**src/rtl/uart_pkg.sv**
```systemverilog
// -----------------------------------------------------------------------------
// uart_pkg
// Shared constants and types for the UART register bridge. It holds the
// command opcodes, the single-byte reply codes and the bridge FSM state type.
// -----------------------------------------------------------------------------
package uart_pkg;

   // Command opcodes: the first byte of a frame
   localparam logic [7:0] OP_WRITE = 8'h57;  // 'W' addr data
   localparam logic [7:0] OP_READ  = 8'h52;  // 'R' addr

   // Reply bytes pushed into the TX FIFO
   localparam logic [7:0] RSP_ACK  = 8'h4B;  // 'K' write done
   localparam logic [7:0] RSP_NAK  = 8'h15;  // unknown opcode

   typedef enum logic [2:0] {
      S_IDLE,
      S_GET_ADDR,
      S_GET_DATA,
      S_DO_WRITE,
      S_DO_READ,
      S_READ_WAIT,
      S_SEND
   } bridge_state_t;

endpackage

```
**src/rtl/uart_reg_bridge.sv**
```systemverilog
// -----------------------------------------------------------------------------
// uart_reg_bridge
// Sits between the UART RX FIFO (first-word-fall-through) and the UART TX
// FIFO. The bridge parses 'W' addr data and 'R' addr frames, drives a simple
// 8-bit register bus and returns a single reply byte per frame. An
// inter-byte timeout abandons frames that stall mid-way. A saturating error
// counter tallies unknown opcodes and timeouts.
//
// Ports
//   CLK        system clock
//   rst        synchronous reset, active-high
//   rx_data    RX FIFO head byte, valid while rx_empty=0
//   rx_empty   RX FIFO empty
//   rx_rden    one-cycle pop of the RX FIFO head
//   tx_data    reply byte, held stable while waiting on tx_full
//   tx_wren    one-cycle push into the TX FIFO
//   tx_full    TX FIFO full
//   reg_addr   register address (held until the next frame)
//   reg_wdata  register write data (held until the next frame)
//   reg_we     one-cycle write strobe
//   reg_re     one-cycle read strobe
//   reg_rdata  read data, valid the cycle after reg_re
//   err_count  saturating count of bad opcodes and timeouts
// -----------------------------------------------------------------------------
module uart_reg_bridge
   import uart_pkg::*;
#(
   parameter int TIMEOUT_CYCLES = 120000,
   parameter int CNT_W          = 17
) (
   input  logic       CLK,
   input  logic       rst,
   input  logic [7:0] rx_data,
   input  logic       rx_empty,
   output logic       rx_rden,
   output logic [7:0] tx_data,
   output logic       tx_wren,
   input  logic       tx_full,
   output logic [7:0] reg_addr,
   output logic [7:0] reg_wdata,
   output logic       reg_we,
   output logic       reg_re,
   input  logic [7:0] reg_rdata,
   output logic [7:0] err_count
);

   localparam logic [CNT_W-1:0] TMO_LAST = CNT_W'(TIMEOUT_CYCLES - 1);

   bridge_state_t    state;
   logic             is_read;
   logic [CNT_W-1:0] tmo_cnt;
   logic             byte_avail;
   logic             tmo_hit;

   function automatic logic [7:0] sat_inc(input logic [7:0] v);
      return (v == 8'hFF) ? v : v + 8'd1;
   endfunction

   // rx_rden is registered, so while it is high the FIFO has not yet popped
   // the byte just taken; that cycle is the mandatory settle gap.
   assign byte_avail = !rx_empty && !rx_rden;
   assign tmo_hit    = (tmo_cnt == TMO_LAST);

   always_ff @(posedge CLK) begin
      if (rst) begin
         state     <= S_IDLE;
         is_read   <= 1'b0;
         tmo_cnt   <= '0;
         rx_rden   <= 1'b0;
         tx_data   <= 8'h00;
         tx_wren   <= 1'b0;
         reg_addr  <= 8'h00;
         reg_wdata <= 8'h00;
         reg_we    <= 1'b0;
         reg_re    <= 1'b0;
         err_count <= 8'h00;
      end else begin
         rx_rden <= 1'b0;
         tx_wren <= 1'b0;
         reg_we  <= 1'b0;
         reg_re  <= 1'b0;

         case (state)
            S_IDLE: begin
               if (byte_avail) begin
                  rx_rden <= 1'b1;
                  tmo_cnt <= '0;
                  if (rx_data == OP_WRITE) begin
                     is_read <= 1'b0;
                     state   <= S_GET_ADDR;
                  end else if (rx_data == OP_READ) begin
                     is_read <= 1'b1;
                     state   <= S_GET_ADDR;
                  end else begin
                     tx_data   <= RSP_NAK;
                     err_count <= sat_inc(err_count);
                     state     <= S_SEND;
                  end
               end
            end

            S_GET_ADDR: begin
               // A byte arriving on the expiry cycle still wins.
               if (byte_avail) begin
                  rx_rden  <= 1'b1;
                  reg_addr <= rx_data;
                  tmo_cnt  <= '0;
                  if (is_read) begin
                     // Strobe rises together with entry so the bus sees
                     // reg_re during DO_READ and rdata lands in READ_WAIT.
                     reg_re <= 1'b1;
                     state  <= S_DO_READ;
                  end else begin
                     state  <= S_GET_DATA;
                  end
               end else if (tmo_hit) begin
                  tmo_cnt   <= '0;
                  err_count <= sat_inc(err_count);
                  state     <= S_IDLE;
               end else begin
                  tmo_cnt <= tmo_cnt + CNT_W'(1);
               end
            end

            S_GET_DATA: begin
               if (byte_avail) begin
                  rx_rden   <= 1'b1;
                  reg_wdata <= rx_data;
                  tmo_cnt   <= '0;
                  state     <= S_DO_WRITE;
               end else if (tmo_hit) begin
                  tmo_cnt   <= '0;
                  err_count <= sat_inc(err_count);
                  state     <= S_IDLE;
               end else begin
                  tmo_cnt <= tmo_cnt + CNT_W'(1);
               end
            end

            S_DO_WRITE: begin
               reg_we  <= 1'b1;
               tx_data <= RSP_ACK;
               state   <= S_SEND;
            end

            S_DO_READ: begin
               state <= S_READ_WAIT;
            end

            S_READ_WAIT: begin
               tx_data <= reg_rdata;
               state   <= S_SEND;
            end

            S_SEND: begin
               // No timeout here: a full TX FIFO may stall indefinitely.
               if (!tx_full) begin
                  tx_wren <= 1'b1;
                  state   <= S_IDLE;
               end
            end

            default: state <= S_IDLE;
         endcase
      end
   end

endmodule

```
**config.mk**
```make
export PLATFORM = asap7
export DESIGN_NAME = uart_reg_bridge
export DESIGN_NICKNAME = d
export VERILOG_FILES = /design/src/rtl/uart_pkg.sv /design/src/rtl/uart_reg_bridge.sv
export SDC_FILE = /design/constraint.sdc
export NUM_CORES = 1
export LEC_CHECK = 0
export BUFFER_PORTS_ARGS = -buffer_cell BUFx2_ASAP7_75t_R
export CORE_UTILIZATION = 30
export CORNER = WC
export CTS_CLUSTER_DIAMETER = 20
export CTS_CLUSTER_SIZE = 14
export DETAILED_ROUTE_END_ITERATION = 8
export PLACE_DENSITY_LB_ADDON = 0.05
export REMOVE_ABC_BUFFERS = 1
export SYNTH_ARGS = -nofsm -noshare
export SYNTH_HDL_FRONTEND = slang
export SYNTH_SLANG_ARGS = --single-unit
```
**constraint.sdc**
```tcl
# times in ps, capacitances in fF
create_clock -name CLK -period 830 [get_ports CLK]
set_input_delay 83 -clock CLK [delete_from_list [all_inputs] [get_ports CLK]]
set_output_delay 83 -clock CLK [all_outputs]
set_load 2 [all_outputs]
```
==> out/results.ini, run 1 <==
[yosys]
ys_types = 34
synth_area_per_cell_um2 = 0.124
synth_flop_cell = DFFHQNx1
ys_ff_latch = 57
synth_area_um2 = 42.5
async_reset_ff_frac = 0
yosysSeqAreaShare = 0.391
ys_warn_count = 1
syn_inst = 343

[setup_path]
cp_slowest_cell = DFFHQNx1
critPathLaunchType = flip-flop
required_ps = 901
critical_path_arrival_ps = 612
critPathKind = reg -> reg
crit_path_max_fanout = 12
cp_cell_sequence = INVx1 > OR2x2 > OR4x1 > OR5x1 > XOR2x2 > AND2x4
slowest_delay_ps = 140
end_kind = flip-flop

[detailed_routing]
m4_length_um = 56
drc = 0
drt_first_pass_iters = 2
wirelength_m2_um = 391
vias = 2914
via_per_inst = 6.28
drt-wirelength-per-cell_um = 1.83
routed_wl_um = 850
drt_iter0_markers = 47
m3_length_um = 373
drt.antenna.violating_nets = 0

[clock_network]
clk_latency_ps = 90
cts_made_buffers = 9
htree_levels = 3
cts_hold_repair.buffers = 0
cts_max_path_buffers = 2
postCtsSetupRepairBufs = 0
clkTransAtPathRegs_ps = 29
clock-sinks = 57
cts_root_buf = BUFx4
cts_resized = 0
tritoncts = done

[power]
power_leakage_nw = 604
cellPowerDensity_nw_per_um2 = 4800
total_power_mw = 0.230
ir_drop_uv = 1010

[timing]
rsz0062_at_grt = no
finalHoldViolCount = 0
fin_hold_ws_ps = 28.3
clock_skew_ps = 5.44
fin_setup_tns_ps = 0
worstMarginPinSlew_ps = 226
max_freq_ghz = 1.85
drv_slew = 0
period_minus_slack_ps = 541
fin_crit_sh = 0.652
relSlewSlack = 0.294
setup_viol = 0

[finish]
synthToLayoutAreaGrowth_pct = 13.2
final_area_um2 = 48.0
final_cell_mix = BUFx2, INVx1, DFFHQNx1
num_antenna_cells = 0
nets = 393
mostFrequentLayoutCell = BUFx2
finalNonFillerCells = 464
drive_above_1_share = 0.352

[global_routing]
grt_overflow = 0
track_usage = 0.0555
first_global_vias = 2736
grt_first_pass_wirelength_um = 1330
grt_max_degree = 21

[die]
design.die.area_um2 = 193
initial_core_util = 0.309
die_h_um = 13.9
die_w_um = 13.9
ios = 56
core_region_area_um2 = 137
rows = 43

[outcome]
outcome = complete, no violations

[placed_design]
dpl.hpwl_um = 606
place_area_um2 = 46.1
place_congestion = 0.547
dp_cells = 448
portBuffers = 55

[worst_hold_path]
hold_class = in -> reg

[job]
drv_cap = 0

-- per-layer routing --
metal | up-vias | GRT usage | share of wire
M4 | 34 | 0.0297 | 0.066
M1 | 1203 | - | -
M6 | 0 | 0 | 0
M7 | - | 0 | 0
M3 | 122 | 0.0983 | 0.44
M5 | 0 | 0.0216 | 0.034
M2 | 1555 | 0.125 | 0.46
-- logic make-up (layout without fill, tap and decap cells) --
| family | after synthesis | count (layout) | share of synthesized area |
|---|---|---|---|
| compound gates | 74 | 74 | 0.197 |
| xor+xnor | 11 | 11 | 0.0416 |
| buf+inv | 95 | 130 | 0.130 |
| flops | 57 | 57 | 0.391 |
| simple gates | 106 | 106 | 0.240 |
-- area by class of cell --
type	count	area, um^2
inverters	58	2.55
clock buffers	16	1.95
well taps	86	2.51
flip-flops and latches	57	16.6
multi-input cells	191	20.3
fillers	685	89.3
repair buffers	56	4.08
-- through the flow --
stage	utilization	setup slack, ps
after floorplan	-	310
after global placement	0.336	292
after detailed placement	0.336	291
after CTS	0.350	290
after global routing	0.350	271
final	0.350	289
-- final timing paths --
check	from	to	slack (ps)	cells past startpoint
worst max-delay path	state[2]$_SDFFE_PP0P_	tmo_cnt[15]$_SDFFE_PP0P_	289	6
worst min-delay path	reg_rdata[5]	tx_data[5]$_SDFFE_PP0P_	28	2
worst max register to register	state[2]$_SDFFE_PP0P_	tmo_cnt[15]$_SDFFE_PP0P_	289	6
worst min register to register	tx_data[4]$_SDFFE_PP0P_	tx_data[4]$_SDFFE_PP0P_	86	1
-- flip-flops by register name, summed over array words and instances, names as in the netlist --
signal     cells
rx_rden        1
tx_wren        1
tx_data        8
reg_addr       8
is_read        1
reg_we         1
state          3
tmo_cnt       17
reg_re         1
reg_wdata      8
err_count      8
-- worst max-delay path: cells and delay by family, from the launching register on --
family / cells / cell delay (ps)
DFF: 1 / 140
and+or+nand+nor: 4 / 269
buffers and inverters: 1 / 54
xor gates and xnor gates: 1 / 57
-- power breakdown --
group,leakage [nW],internal [mW],switching (mW)
Clock,34.7,0.0336,0.0230
Combinational,422,0.0354,0.0465
Sequential,147,0.0820,0.00931
-- synth_stat cells, drive strengths merged (3+ instances only) --
master,n,area share
AO21,26,0.054
OR2,7,0.015
OAI21,5,0.014
AOI21,5,0.014
AND5,3,0.0082
INV,58,0.060
DFFHQN,57,0.39
XOR2,7,0.026
NAND2,15,0.031
AND4,8,0.019
AO22,3,0.0093
NOR2,11,0.023
OR4,7,0.017
AND3,19,0.039
BUF,37,0.070
AOI211,4,0.016
OR5,7,0.020
AND2,15,0.034
XNOR2,4,0.015
OR3,11,0.023
OA21,4,0.0096
AOI221,3,0.014
OA211,21,0.058
No activity file was read; power rests on OpenSTA's default activity.
==> inputs of run 2 (changes only) <==
==> constraint.sdc (replaced) <==
# times in ps, capacitances in fF
create_clock -name CLK -period 550 [get_ports CLK]
set_input_delay 55 -clock CLK [delete_from_list [all_inputs] [get_ports CLK]]
set_output_delay 55 -clock CLK [all_outputs]
set_load 2 [all_outputs]
==> run 2 against run 1 <==
Net effect:
- sequential power is 45% higher
- critical endpoint is now tmo_cnt[13]$_SDFFE_PP0P_
- worst hold slack worse by 23 ps
- clock skew up 1.1 ps
- die area unchanged
- core utilization increased by 1.0 points
- register-to-register slack got worse by 250 ps
- sequential share of layout area shrank 0.96 points
- global-route usage rose by 0.089 points
- combinational power grew 68%
- via count grew 1.5%
- clock power grew 44%
- total power is 53% higher
==> out/results.ini, run 2 (synthesis results as in run 1) <==
[setup_path]
critPathLaunchType = flip-flop
worstReg2RegEnd = tmo_cnt[13]$_SDFFE_PP0P_
reg2reg_slack_ps = 38
reg2reg_depth = 7
r2r-start = tmo_cnt[4]$_SDFFE_PP0P_
slowest_delay_ps = 91
end_kind = flip-flop
cp_slowest_cell = DFFHQNx1
cp_cell_sequence = OR4x1 > OR4x1 > OR4x1 > BUFx2 > OR3x1 > XNOR2x2 > AND2x2
crit_family = simple AND/OR/NAND/NOR gates
cpMostUsedCell = OR4x1
cp.buffers_inverters = 1
critical_path_arrival_ps = 580
required_ps = 619
critPathKind = reg -> reg
crit_path_max_fanout = 6

[placed_design]
place_area_um2 = 47.2
place_congestion = 0.532
dp_cells = 463
portBuffers = 55
dpl.hpwl_um = 608
dp_worst_setup_slack_ps = 34.8

[finish]
mostFrequentLayoutCell = BUFx2
num_antenna_cells = 0
multi_input_area_um2 = 20.3
fillers = 704
final_cell_mix = BUFx2, INVx1, DFFHQNx1
nets = 413
regMostFlops = tmo_cnt
utilization = 0.360
largest_register_ffs = 17
ff_latch_area_um2 = 16.6
finalNonFillerCells = 484
synthToLayoutAreaGrowth_pct = 16.4
final_area_um2 = 49.4
drive_above_1_share = 0.384

[clock_network]
htree_levels = 3
tritoncts = done
clock-sinks = 57
cts_max_path_buffers = 2
cts_made_buffers = 9
clk_latency_ps = 90
postCtsSetupRepairBufs = 0
clkTransAtPathRegs_ps = 30
cts_root_buf = BUFx4

[timing]
finalHoldViolCount = 0
setup_slack_ps = 38.1
period_minus_slack_ps = 512
drv_slew = 0
setup_viol = 0
fin_hold_ws_ps = 5.71
clock_skew_ps = 6.55
max_freq_ghz = 1.95
worstMarginPinSlew_ps = 196
fin_setup_tns_ps = 0
rsz0062_at_grt = no
relSlewSlack = 0.386
fin_crit_sh = 0.931

[die]
rows = 43
core_region_area_um2 = 137
design.die.area_um2 = 193
die_w_um = 13.9
die_h_um = 13.9
initial_core_util = 0.309
ios = 56

[detailed_routing]
via_per_inst = 6.11
m4_length_um = 58
drt.antenna.violating_nets = 0
routed_wl_um = 848
m3_length_um = 364
drt_first_pass_iters = 2
drt-wirelength-per-cell_um = 1.75
drt_iter0_markers = 21
wirelength_m2_um = 387
vias = 2958
drc = 0
top_layer = M5

[power]
ir_drop_uv = 1410
p_int_mw = 0.230
clkPwrFrac = 0.232
power_leakage_nw = 626
cellPowerDensity_nw_per_um2 = 7130
combPwrFrac = 0.391
p_sw_frac = 0.345
power.switching_mw = 0.121
total_power_mw = 0.352
power.share.sequential = 0.377

[global_routing]
grt_first_pass_wirelength_um = 1370
first_global_vias = 2895
grt_overflow = 0
grt_max_degree = 30
track_usage = 0.0564

[worst_hold_path]
hold_path_end = tx_wren$_SDFF_PP0_
min_path_cells = 3
hold_class = in -> reg
min_from = tx_full

[outcome]
outcome = complete, no violations

[job]
drv_cap = 0

[run 2: cell types whose count changed in the layout (fill, tap and decap cells not counted), sizes merged]
cell and change:
BUF +20
[run 2: power by group through the flow]
stage	Sequential, mW	Clock [mW]	Combinational, mW
CTS	0.133	0.0835	0.139
finish	0.133	0.0817	0.138
detailed placement	0.137	0	0.138
floorplan	0.140	0	0.0975
global placement	0.137	0	0.139
global route	0.133	0.0873	0.147
[run 2: worst max-delay path by stage]
stage                       startpoint                  endpoint  depth (start not counted)
2_1_floorplan  tmo_cnt[1]$_SDFFE_PP0P_  tmo_cnt[15]$_SDFFE_PP0P_                          6
5_1_grt        tmo_cnt[4]$_SDFFE_PP0P_  tmo_cnt[13]$_SDFFE_PP0P_                          7
6_report       tmo_cnt[4]$_SDFFE_PP0P_  tmo_cnt[13]$_SDFFE_PP0P_                          7
4_1_cts        tmo_cnt[4]$_SDFFE_PP0P_  tmo_cnt[13]$_SDFFE_PP0P_                          7
3_3_place_gp   tmo_cnt[4]$_SDFFE_PP0P_  tmo_cnt[13]$_SDFFE_PP0P_                          7
3_5_place_dp   tmo_cnt[4]$_SDFFE_PP0P_  tmo_cnt[13]$_SDFFE_PP0P_                          7
[run 2: metal layers]
metal | up-vias | track usage
M7 | - | 0
M4 | 45 | 0.0230
M2 | 1543 | 0.128
M6 | 0 | 0
M3 | 127 | 0.0990
M5 | 0 | 0.0289
M1 | 1243 | -
[run 2: worst min-delay path: stages]
cell   delay (ps)
BUFx2          23
OR5x1          30
INVx1          10
[run 2: repair_timing]
item / in CTS / in global routing
gates resized for setup: 0 / 0
hold buffers: 5 / 0
endpoints found under the hold margin: 5 / 0
[run 2: area by class of cell]
class / instances / area share
Multi-Input combinational cell: 191 / 0.411
Inverter: 58 / 0.0516
Sequential cell: 57 / 0.336
Tap cell: 86 / 0.0508
Timing Repair Buffer: 76 / 0.112
Clock buffer: 16 / 0.0378
==> inputs of run 3 (changes only) <==
--- a/config.mk
+++ b/config.mk
@@ -9,7 +9,6 @@
 export CORE_UTILIZATION = 30
 export CORNER = WC
 export CTS_CLUSTER_DIAMETER = 20
-export CTS_CLUSTER_SIZE = 14
 export DETAILED_ROUTE_END_ITERATION = 8
 export PLACE_DENSITY_LB_ADDON = 0.05
 export REMOVE_ABC_BUFFERS = 1
==> constraint.sdc (replaced) <==
# times in ps, capacitances in fF
create_clock -name CLK -period 550 [get_ports CLK]
set_input_delay 0 -clock CLK [delete_from_list [all_inputs] [get_ports CLK]]
set_output_delay 0 -clock CLK [all_outputs]
set_load 2 [all_outputs]
==> run 3 against run 2 <==
Net effect:
- sequential power about the same
- global-route usage increased by 0.37 points
- via count increased by 5.3%
- final area increased by 6.0%
- die area unchanged
- worst hold slack got worse by 0.80 ps
- critical path depth unchanged
- clock skew decreased by 0.35 ps
- register-to-register slack got worse by 3 ps
- cell count increased by 8.1%
- non-clock buffer count increased by 39
- highest routed layer unchanged
==> out/results.ini, run 3 (synthesis results as in run 1) <==
[setup_path]
cp_cell_sequence = OR4x1 > OR4x1 > OR4x1 > BUFx2 > OR3x1 > XNOR2x2 > AND2x2
cp_slowest_cell = DFFHQNx1
end_kind = flip-flop
cpMostUsedCell = OR4x1
crit_path_max_fanout = 6
required_ps = 620
critical_path_arrival_ps = 584
slowest_delay_ps = 92
critPathLaunchType = flip-flop
critPathKind = reg -> reg

[placed_design]
dp_cells = 463
place_congestion = 0.542
portBuffers = 55
dpl.hpwl_um = 620

[detailed_routing]
drt_iter0_markers = 83
drt_first_pass_iters = 4
drc = 0
routed_wl_um = 892
drt-wirelength-per-cell_um = 1.71
via_per_inst = 5.96
vias = 3116
drt.antenna.violating_nets = 0

[finish]
drive_above_1_share = 0.439
regMostFlops = tmo_cnt
largest_register_ffs = 17
mostFrequentLayoutCell = BUFx2
utilization = 0.382
finalNonFillerCells = 523
final_cell_mix = BUFx2, INVx1, DFFHQNx1
num_antenna_cells = 0
nets = 452
synthToLayoutAreaGrowth_pct = 23.4

[timing]
clock_skew_ps = 6.20
worstMarginPinSlew_ps = 200
max_freq_ghz = 1.94
period_minus_slack_ps = 515
fin_setup_tns_ps = 0
rsz0062_at_grt = no
finalHoldViolCount = 0
drv_slew = 0
relSlewSlack = 0.375
fin_crit_sh = 0.936
setup_viol = 0

[die]
ios = 56
core_region_area_um2 = 137
die_w_um = 13.9
rows = 43
initial_core_util = 0.309
die_h_um = 13.9
design.die.area_um2 = 193

[job]
drv_cap = 0

[clock_network]
cts_max_path_buffers = 2
cts_root_buf = BUFx4
postCtsSetupRepairBufs = 0
clk_latency_ps = 91
clock-sinks = 57
htree_levels = 3
cts_resized = 0
tritoncts = done
clkTransAtPathRegs_ps = 32
cts_made_buffers = 9

[global_routing]
grt_overflow = 0
first_global_vias = 3115
top_usage_layer = M2
m2_usage = 0.139
grt_first_pass_wirelength_um = 1480
grt_util_m4 = 0.0230
track_usage = 0.0601
grt_max_degree = 20
grt_use_m3 = 0.106

[worst_hold_path]
hold_class = in -> reg

[power]
cellPowerDensity_nw_per_um2 = 6900
power_leakage_nw = 672
ir_drop_uv = 1780

[outcome]
outcome = complete, no violations

[run 3: changes by cell type in the layout (fill, tap and decap cells not counted), sizes merged]
cell	change
BUF	+36
INV	+3
[run 3: path summary, 6_finish.rpt]
kind	from	end	slack (ps)	depth (start not counted)
max	tmo_cnt[4]$_SDFFE_PP0P_	tmo_cnt[13]$_SDFFE_PP0P_	35	7
min	rst	reg_re$_SDFF_PP0_	5	4
min reg2reg	tx_data[4]$_SDFFE_PP0P_	tx_data[4]$_SDFFE_PP0P_	84	1
max reg2reg	tmo_cnt[4]$_SDFFE_PP0P_	tmo_cnt[13]$_SDFFE_PP0P_	35	7
[run 3: metal layers]
metal,vias to the layer above,wire length [um],share of wire
M7,-,0,0
M6,0,0,0
M5,0,37,0.041
M4,40,49,0.055
M3,109,398,0.45
M2,1646,406,0.46
M1,1321,-,-
[run 3: metrics by stage]
step	worst slack (ps)	power [mW]	hold WS [ps]	cell area, um^2
floorplan	30.3	0.237	-7.00	39.5
global route	18.5	0.377	4.32	52.4
global placement	37.5	0.276	42.6	47.2
finish	35.4	0.362	4.91	52.4
CTS	35.1	0.365	2.37	52.4
detailed placement	35.6	0.275	43.0	47.2
[run 3: report_power, final]
group	total, mW	internal, mW	switching [mW]
combinational	0.143	0.0636	0.0791
clock	0.0859	0.0488	0.0371
sequential	0.132	0.124	0.00864
[run 3: area by class of cell]
class	instances	area, um^2
clock buffer	13	1.75
timing repair buffer	115	8.43
clock inverter	3	0.219
inverter	58	2.55
tap	86	2.51
sequential	57	16.6
multi-input combinational	191	20.3
fill	726	84.9
[run 3: worst max-delay path, delay by kind of cell, from the launching register on]
family / cells / cell delay (ps)
xor+xnor: 1 / 44
buf+inv: 1 / 52
flops: 1 / 92
simple gates: 5 / 306
[run 3: timing repair]
| item | 4_1_cts | 5_1_grt |
|---|---|---|
| endpoints found under the setup margin | 0 | 0 |
| hold buffers | 44 | 0 |
| endpoints found under the hold margin | 31 | 0 |
